## config.mk

```make
export PLATFORM = asap7
export DESIGN_NAME = dom_share_encoder_gf2
export DESIGN_NICKNAME = d
export VERILOG_FILES = /design/src/rtl/dom_share_encoder_gf2.sv
export SDC_FILE = /design/constraint.sdc
export NUM_CORES = 1
export LEC_CHECK = 0
export BUFFER_PORTS_ARGS = -buffer_cell BUFx2_ASAP7_75t_R
export CAP_MARGIN = 15
export CORE_UTILIZATION = 30
export CORNER = TC
export DETAILED_ROUTE_END_ITERATION = 12
export GPL_TIMING_DRIVEN = 1
export PLACE_DENSITY = 0.53
export SYNTH_ARGS = -nofsm -noshare
export SYNTH_HDL_FRONTEND = slang
export SYNTH_SLANG_ARGS = --single-unit
```

## constraint.sdc

```tcl
# times in ps, capacitances in fF
create_clock -name ClkxCI -period 445 [get_ports ClkxCI]
set_input_delay 22.25 -clock ClkxCI [delete_from_list [all_inputs] [get_ports ClkxCI]]
set_output_delay 22.25 -clock ClkxCI [all_outputs]
set_load 2 [all_outputs]
```

## src/rtl/dom_share_encoder_gf2.sv

```systemverilog
// Splits unshared GF(2^2) operands into Boolean shares for the DOM multiplier,
// attaching fresh remask (Z) and blinding (B) randomness from a seeded LFSR.
module dom_share_encoder_gf2 #(
    parameter int          SHARES                   = 2,
    parameter int          FIRST_ORDER_OPTIMIZATION = 1,
    parameter logic [63:0] SEED_DEFAULT             = 64'h0123_4567_89AB_CDEF,
    localparam int BLIND_N =
        (FIRST_ORDER_OPTIMIZATION == 1 && SHARES == 2) ? 1 : SHARES,
    localparam int ZW      = SHARES * (SHARES - 1),
    localparam int SH_W    = 2 * (SHARES - 1),
    localparam int RND_W   = 2 * SH_W + ZW + 2 * BLIND_N
) (
    input  logic                   ClkxCI,
    input  logic                   RstxRI,
    input  logic [63:0]            SeedxDI,
    input  logic                   SeedValidxSI,
    input  logic [1:0]             XxDI,
    input  logic [1:0]             YxDI,
    input  logic                   InValidxSI,
    output logic                   InReadyxSO,
    output logic [2*SHARES-1:0]    _XxDO,
    output logic [2*SHARES-1:0]    _YxDO,
    output logic [ZW-1:0]          _ZxDO,
    output logic [2*BLIND_N-1:0]   _BxDO,
    output logic                   OutValidxSO,
    input  logic                   OutReadyxSI
);

    typedef enum logic {
        UNSEEDED,
        RUN
    } state_t;

    state_t stateQ, stateD;

    logic [63:0]          lfsrQ;
    logic [63:0]          lfsrAdv;
    logic [63:0]          seedFix;
    logic [RND_W-1:0]     rnd;
    logic [2*SHARES-1:0]  xSh, ySh;
    logic [1:0]           xAcc, yAcc;
    logic [2*SHARES-1:0]  xQ, yQ;
    logic [ZW-1:0]        zQ;
    logic [2*BLIND_N-1:0] bQ;
    logic                 validQ;
    logic                 inReady;
    logic                 xfer;

    always_comb begin
        stateD  = stateQ;
        inReady = 1'b0;
        unique case (stateQ)
            UNSEEDED: begin
                if (SeedValidxSI) stateD = RUN;
            end
            RUN: begin
                inReady = !validQ || OutReadyxSI;
            end
            default: stateD = UNSEEDED;
        endcase
    end

    assign xfer    = InValidxSI && inReady;
    assign seedFix = (SeedxDI == 64'd0) ? SEED_DEFAULT : SeedxDI;

    // RND_W Fibonacci steps unrolled; bit k is the k-th feedback bit produced
    always_comb begin
        lfsrAdv = lfsrQ;
        rnd     = '0;
        for (int k = 0; k < RND_W; k++) begin
            rnd[k]  = lfsrAdv[63] ^ lfsrAdv[62] ^ lfsrAdv[60] ^ lfsrAdv[59];
            lfsrAdv = {lfsrAdv[62:0], rnd[k]};
        end
    end

    always_comb begin
        xSh  = '0;
        ySh  = '0;
        xAcc = XxDI;
        yAcc = YxDI;
        for (int i = 1; i < SHARES; i++) begin
            xSh[2*i +: 2] = rnd[2*(i-1) +: 2];
            ySh[2*i +: 2] = rnd[SH_W + 2*(i-1) +: 2];
            xAcc          = xAcc ^ rnd[2*(i-1) +: 2];
            yAcc          = yAcc ^ rnd[SH_W + 2*(i-1) +: 2];
        end
        xSh[1:0] = xAcc;
        ySh[1:0] = yAcc;
    end

    always_ff @(posedge ClkxCI) begin
        if (RstxRI) begin
            stateQ <= UNSEEDED;
        end else begin
            stateQ <= stateD;
        end
    end

    // Seed load wins over the advance of a same-cycle transfer
    always_ff @(posedge ClkxCI) begin
        if (RstxRI) begin
            lfsrQ <= SEED_DEFAULT;
        end else if (SeedValidxSI) begin
            lfsrQ <= seedFix;
        end else if (xfer) begin
            lfsrQ <= lfsrAdv;
        end
    end

    always_ff @(posedge ClkxCI) begin
        if (RstxRI) begin
            validQ <= 1'b0;
            xQ     <= '0;
            yQ     <= '0;
            zQ     <= '0;
            bQ     <= '0;
        end else if (xfer) begin
            validQ <= 1'b1;
            xQ     <= xSh;
            yQ     <= ySh;
            zQ     <= rnd[2*SH_W +: ZW];
            bQ     <= rnd[2*SH_W + ZW +: 2*BLIND_N];
        end else if (validQ && OutReadyxSI) begin
            validQ <= 1'b0;
        end
    end

    assign InReadyxSO  = inReady;
    assign OutValidxSO = validQ;
    assign _XxDO       = xQ;
    assign _YxDO       = yQ;
    assign _ZxDO       = zQ;
    assign _BxDO       = bQ;

endmodule

```

==> impl_metrics.py, run 1 <==
metrics = {
    "cts": {
        "cts_max_level": 3,
        "cts_tree": "done",
        "cts_buffer_depth": 2,
        "cts_made_buffers": 9,
        "cts.sinks": 78,
        "path_clk_slew_ps": 26,
        "cts-resized-gates": 0,
        "clk_latency_ps": 65,
        "root_buffer": "BUFx4",
    },
    "final_layout": {
        "layout.nets": 681,
        "diodes": 0,
        "mostFrequentLayoutCell": "BUFx2",
        "drive_gt1_frac": 0.5204,
        "areaGrowthSynthToFinish_pct": 18.68,
        "layout_common_cells": "BUFx2, DFFHQNx1, INVx1, AO21x1, OA211x2",
        "final_util": 0.3633,
        "finish.cell_count_without_fillers": 719,
        "fin_area_um2": 75.51,
    },
    "yosys": {
        "synth_nets": 579,
        "syn_inst": 506,
        "synth_area_leader_cell": "DFFHQNx1",
        "synth_cell_type_count": 24,
        "yosysWarnings": 1,
        "synthFlopType": "DFFHQNx1",
        "ys_ff_latch": 78,
        "yosysTopAreaCellShare": 0.3575,
        "ys_async_sr_fraction": 0,
        "synthTopCellsByArea": "DFFHQNx1, OA211x2, OA22x2",
        "ys_seq_area_frac": 0.3575,
        "synth.avg_cell_area_um2": 0.1257,
        "syn_area_um2": 63.63,
    },
    "placement": {
        "dpl.cell_count": 660,
        "dpl.hpwl_um": 1155,
        "gp_congestion": 0.5385,
        "numPortBuffers": 86,
        "post_dp_cell_area_um2": 70.12,
    },
    "sta": {
        "post-route-period-util": 0.7117,
        "finalSetupViolations": 0,
        "fin_setup_tns_ps": 0,
        "finalCriticalPeriod_ps": 316.7,
        "slew_viol_final": 0,
        "finClkSkew_ps": 4.065,
        "hold_viol": 0,
        "relSlewSlack": 0.3888,
        "rsz0062_at_grt": "no",
        "fmax_ghz": 3.158,
        "worst_slew_pin_slew_ps": 195.6,
    },
    "setup_path": {
        "reg2reg_from": "stateQ$_SDFF_PP0_",
        "critPathArrivalTime_ps": 369,
        "path_common_cell": "OA211x2",
        "endpoint_kind": "flop",
        "cp.required_ps": 498,
        "regToRegSetupSlack_ps": 128,
        "worst-setup-path-type": "reg -> reg",
        "slowest_delay_ps": 77,
        "slowest_stage": "OA211x2",
        "reg2reg_depth": 6,
        "cp-startpoint": "stateQ$_SDFF_PP0_",
        "path_cells": "INVx1, OA211x2, BUFx6f, NAND2x1, OA211x2, OA21x2",
        "startpoint_type": "flop",
        "r2r_end": "lfsrQ[36]$_SDFFE_PP0P_",
        "critPathMaxFanout": 40,
    },
    "hold_path": {
        "min_from": "SeedxDI[2]",
        "holdPathStages": 3,
        "hold_path_end": "lfsrQ[2]$_SDFFE_PP1P_",
        "min_path_type": "in -> reg",
    },
    "power_and_ir_drop": {
        "clockPowerShare": 0.320,
        "intPower_w": 0.0003901,
        "power_density_mw_per_mm2": 7089,
        "p_switching_w": 0.0001452,
        "leakage_nw": 62.67,
        "seq_power_share": 0.437,
        "combinationalPowerShare": 0.243,
        "swShare": 0.2712,
        "ir_drop_mv": 1.804,
    },
    "route": {
        "routed_wl_um": 1649,
        "m4_length_um": 113,
        "wl_m2_um": 709,
        "wl_m3_um": 750,
        "detail-route-antenna-nets": 0,
        "routed_via_density": 6.883,
        "dr.pass1.iters": 3,
        "wl_per_cell_um": 2.293,
        "drt_iter0_drc": 158,
        "drc": 0,
        "vias": 4949,
    },
    "die": {
        "start_util": 0.3061,
        "core_um2": 207.9,
        "die_h_um": 16.56,
        "die_w_um": 16.56,
        "die-area_um2": 274.3,
        "io_pins": 87,
        "rows": 53,
    },
    "grt": {
        "grt_pass1_wl_um": 2500,
        "grtUsageTotal": 0.07252,
        "grt_max_degree": 70,
        "overflow": 0,
        "grt_pass1_vias": 4646,
    },
    "status": {
        "status": "completed",
    },
    "run": {
        "drv_cap": 0,
    },
}
[kinds of logic (layout without fill, tap and decap cells)]
logic type	after synthesis	count (layout)	share of synthesized area
AO/OA/AOI/OAI	171	171	0.3027
XOR/XNOR	24	24	0.06049
AND/OR/NAND/NOR	128	128	0.1829
flip-flops	78	78	0.3575
buffers and inverters	105	212	0.09647
[critical path: cells and delay by family (launching register included)]
family	cells	cell delay [ps]
compound gates	3	129
buf+inv	2	66
flops	1	64
simple gates	1	26
[area by class of cell]
| class | instances | area, µm² |
|---|---|---|
| clock inverter | 2 | 0.1750 |
| fill | 1063 | 132.4 |
| sequential | 78 | 22.74 |
| clock buffer | 14 | 2.085 |
| multi-input combinational | 323 | 34.74 |
| timing repair buffer | 135 | 9.987 |
| inverter | 61 | 2.683 |
| tap | 106 | 3.091 |
[cells in the mapped netlist, drive strengths merged, types with 3 or more instances]
cell type / n
OR5: 8
INV: 61
NAND2: 36
DFFHQN: 78
OR3: 34
XNOR2: 16
OR2: 3
OAI21: 11
OA21: 36
AND2: 34
AO221: 7
OR4: 10
NOR2: 3
OA211: 39
OA22: 29
BUF: 44
XOR2: 8
AO21: 46
[how the worst max path moves through the flow]
stage,to,cells past startpoint
floorplan,lfsrQ[17]$_SDFFE_PP1P_,8
global placement,lfsrQ[36]$_SDFFE_PP0P_,6
detailed placement,lfsrQ[36]$_SDFFE_PP0P_,6
CTS,lfsrQ[7]$_SDFFE_PP1P_,6
global route,lfsrQ[7]$_SDFFE_PP1P_,6
finish,lfsrQ[36]$_SDFFE_PP0P_,6
[power groups by stage]
stage	registers, W	logic, W	clock network (W)
2_1_floorplan	0.000241	0.0000977	0
4_1_cts	0.000234	0.000130	0.000173
3_5_place_dp	0.000242	0.000123	0
5_1_grt	0.000235	0.000136	0.000180
6_report	0.000234	0.000130	0.000171
3_3_place_gp	0.000242	0.000123	0
[repair_timing]
item | in CTS | in global routing
setup buffers | 0 | 0
hold buffers | 42 | 1
endpoints found under the hold margin | 38 | 1
[state kept, by name, summed over array words and instances (netlist names)]
signal       flops
_YxDO            4
_BxDO            2
stateQ           1
OutValidxSO      1
lfsrQ           64
_ZxDO            2
_XxDO            4
[through the flow]
stage               setup slack [ps]  power [W]  hold slack (ps)
finish                         128.3  0.0005353            4.676
global placement               134.0  0.0003655            57.17
floorplan                      192.4  0.0003388            40.91
detailed placement             137.1  0.0003656            57.10
CTS                            133.8  0.0005369            1.175
global route                   119.7  0.0005508           0.3684
[layer usage]
layer / track usage / share of wire / vias to the layer above
M1: - / - / 1953
M2: 0.1681 / 0.43 / 2686
M3: 0.1356 / 0.45 / 251
M4: 0.02434 / 0.069 / 59
M5: 0.02724 / 0.045 / 0
M6: 0 / 0 / 0
M7: 0 / 0 / -
Note: power is estimated with default switching activity, not from simulation.
==> inputs of run 2 (changes only) <==
Settings changed: PLACE_DENSITY 0.53 to 0.55.
Clock period 445 ps to 283 ps, I/O delays scaled along.
==> run 2 against run 1 <==
Maximum frequency grew 16%; highest routed layer unchanged; clock power rose by 22%; largest cell class unchanged; total power grew 48%; global-route usage rose by 0.21 points; combinational power increased by 64%; clock-buffer cell count stayed put.
==> impl_metrics.py, run 2 (same netlist as run 1, synthesis figures left out) <==
metrics = {
    "route": {
        "routed_wl_um": 1680,
        "wl_per_cell_um": 2.219,
        "detail-route-antenna-nets": 0,
        "wl_m2_um": 697,
        "vias": 5204,
        "routed.top_layer": "M5",
        "drt_iter0_drc": 166,
        "wl_m3_um": 773,
        "routed_via_density": 6.875,
        "m4_length_um": 136,
        "dr.pass1.iters": 4,
        "drc": 0,
    },
    "setup_path": {
        "reg2reg_from": "OutValidxSO$_SDFFE_PP0P_",
        "endpoint_kind": "flop",
        "startpoint_type": "flop",
        "critPathMaxFanout": 42,
        "critPathArrivalTime_ps": 327,
        "worst-setup-path-type": "reg -> reg",
        "crit_path_end": "lfsrQ[29]$_SDFFE_PP0P_",
        "r2r_end": "lfsrQ[29]$_SDFFE_PP0P_",
        "cp.required_ps": 337,
        "regToRegSetupSlack_ps": 10,
        "reg2reg_depth": 6,
        "cp-startpoint": "OutValidxSO$_SDFFE_PP0P_",
    },
    "placement": {
        "gp_congestion": 0.5539,
        "numPortBuffers": 86,
        "dpl.hpwl_um": 1177,
    },
    "sta": {
        "post-route-period-util": 0.9647,
        "worst_slew_pin_slew_ps": 112.7,
        "slew_viol_final": 0,
        "finalCriticalPeriod_ps": 273.0,
        "finClkSkew_ps": 4.489,
        "finalSetupViolations": 0,
        "hold_viol": 0,
        "fin_setup_tns_ps": 0,
        "relSlewSlack": 0.6479,
        "fmax_ghz": 3.663,
        "rsz0062_at_grt": "no",
    },
    "final_layout": {
        "layout_common_cells": "BUFx2, DFFHQNx1, INVx1, AO21x1, OA211x2",
        "fillers": 1091,
        "layout.nets": 719,
        "largest_reg_flops": 64,
        "areaGrowthSynthToFinish_pct": 22.89,
        "multi_input_area_um2": 34.74,
        "drive_gt1_frac": 0.5484,
        "diodes": 0,
        "register_area_um2": 22.74,
        "mostFrequentLayoutCell": "BUFx2",
        "regMostFlops": "lfsrQ",
    },
    "cts": {
        "post-cts-setup-buffers": 0,
        "cts_tree": "done",
        "cts-resized-gates": 0,
        "cts_buffer_depth": 2,
        "root_buffer": "BUFx4",
        "cts.hold.buffers_added": 72,
        "cts_made_buffers": 9,
        "cts_max_level": 3,
        "clk_latency_ps": 64,
        "path_clk_slew_ps": 25,
        "cts.sinks": 78,
    },
    "die": {
        "die-area_um2": 274.3,
        "die_w_um": 16.56,
        "io_pins": 87,
        "core_um2": 207.9,
        "start_util": 0.3061,
        "die_h_um": 16.56,
        "rows": 53,
    },
    "grt": {
        "grt_max_degree": 70,
        "grt_pass1_wl_um": 2579,
        "grtUsageTotal": 0.07460,
        "overflow": 0,
        "grt_pass1_vias": 4906,
    },
    "power_and_ir_drop": {
        "total_power_w": 0.0007897,
        "power_density_mw_per_mm2": 10100,
        "leakage_nw": 65.70,
        "ir_drop_mv": 2.300,
    },
    "hold_path": {
        "min_path_type": "in -> reg",
        "holdPathStages": 3,
    },
    "run": {
        "drv_cap": 0,
    },
    "status": {
        "status": "completed",
    },
}
==> run 2: cell type report <==
class	instances	share of cell area
inverters	61	0.03431
well taps	106	0.03953
flip-flops and latches	78	0.2909
multi-input cells	323	0.4443
clock inverters	2	0.002238
repair buffers	173	0.1701
clock buffers	14	0.01865
==> run 2: metal layers <==
layer  vias to the layer above  GRT usage
M7                           -          0
M6                           0          0
M5                           0    0.02869
M4                          57    0.01913
M3                         310     0.1405
M2                        2808     0.1767
M1                        2029          -
==> run 2: per-stage QoR <==
step           instance area [µm²]  cells  setup WS [ps]  hold WS [ps]  utilization
6_report                     78.19    757          9.977         3.504       0.3762
5_1_grt                      78.19    757          3.080        0.2252       0.3762
4_1_cts                      78.19    757          15.81        0.2708       0.3762
3_5_place_dp                 71.31    669          14.79         49.51       0.3431
3_3_place_gp                 71.31    669          15.60         49.16       0.3431
2_1_floorplan                63.63    506          30.45         32.81            -
==> run 2: worst max-delay path, cell delays in order (launching register included) <==
cell      delay, ps
DFFHQNx1         63
NOR2x1           24
OR3x1            45
BUFx6f           38
NAND2x1          22
OA211x2          29
OA21x2           21
==> run 2: worst min-delay path by stage <==
stage                              to         from  slack [ps]
6_report       lfsrQ[46]$_SDFFE_PP1P_  SeedxDI[46]           4
4_1_cts        lfsrQ[53]$_SDFFE_PP1P_  SeedxDI[53]         0.3
3_3_place_gp    _XxDO[1]$_SDFFE_PP0P_      XxDI[1]          49
5_1_grt        lfsrQ[53]$_SDFFE_PP1P_  SeedxDI[53]         0.2
2_1_floorplan   _XxDO[1]$_SDFFE_PP0P_      XxDI[1]          33
3_5_place_dp    _XxDO[1]$_SDFFE_PP0P_      XxDI[1]          50
==> run 2: power breakdown <==
group	total, W	internal [W]	leakage [nW]	switching (W)
Sequential	0.000368	0.000354	17.5	0.0000144
Clock	0.000209	0.0000923	1.93	0.000116
Combinational	0.000213	0.000120	46.2	0.0000931
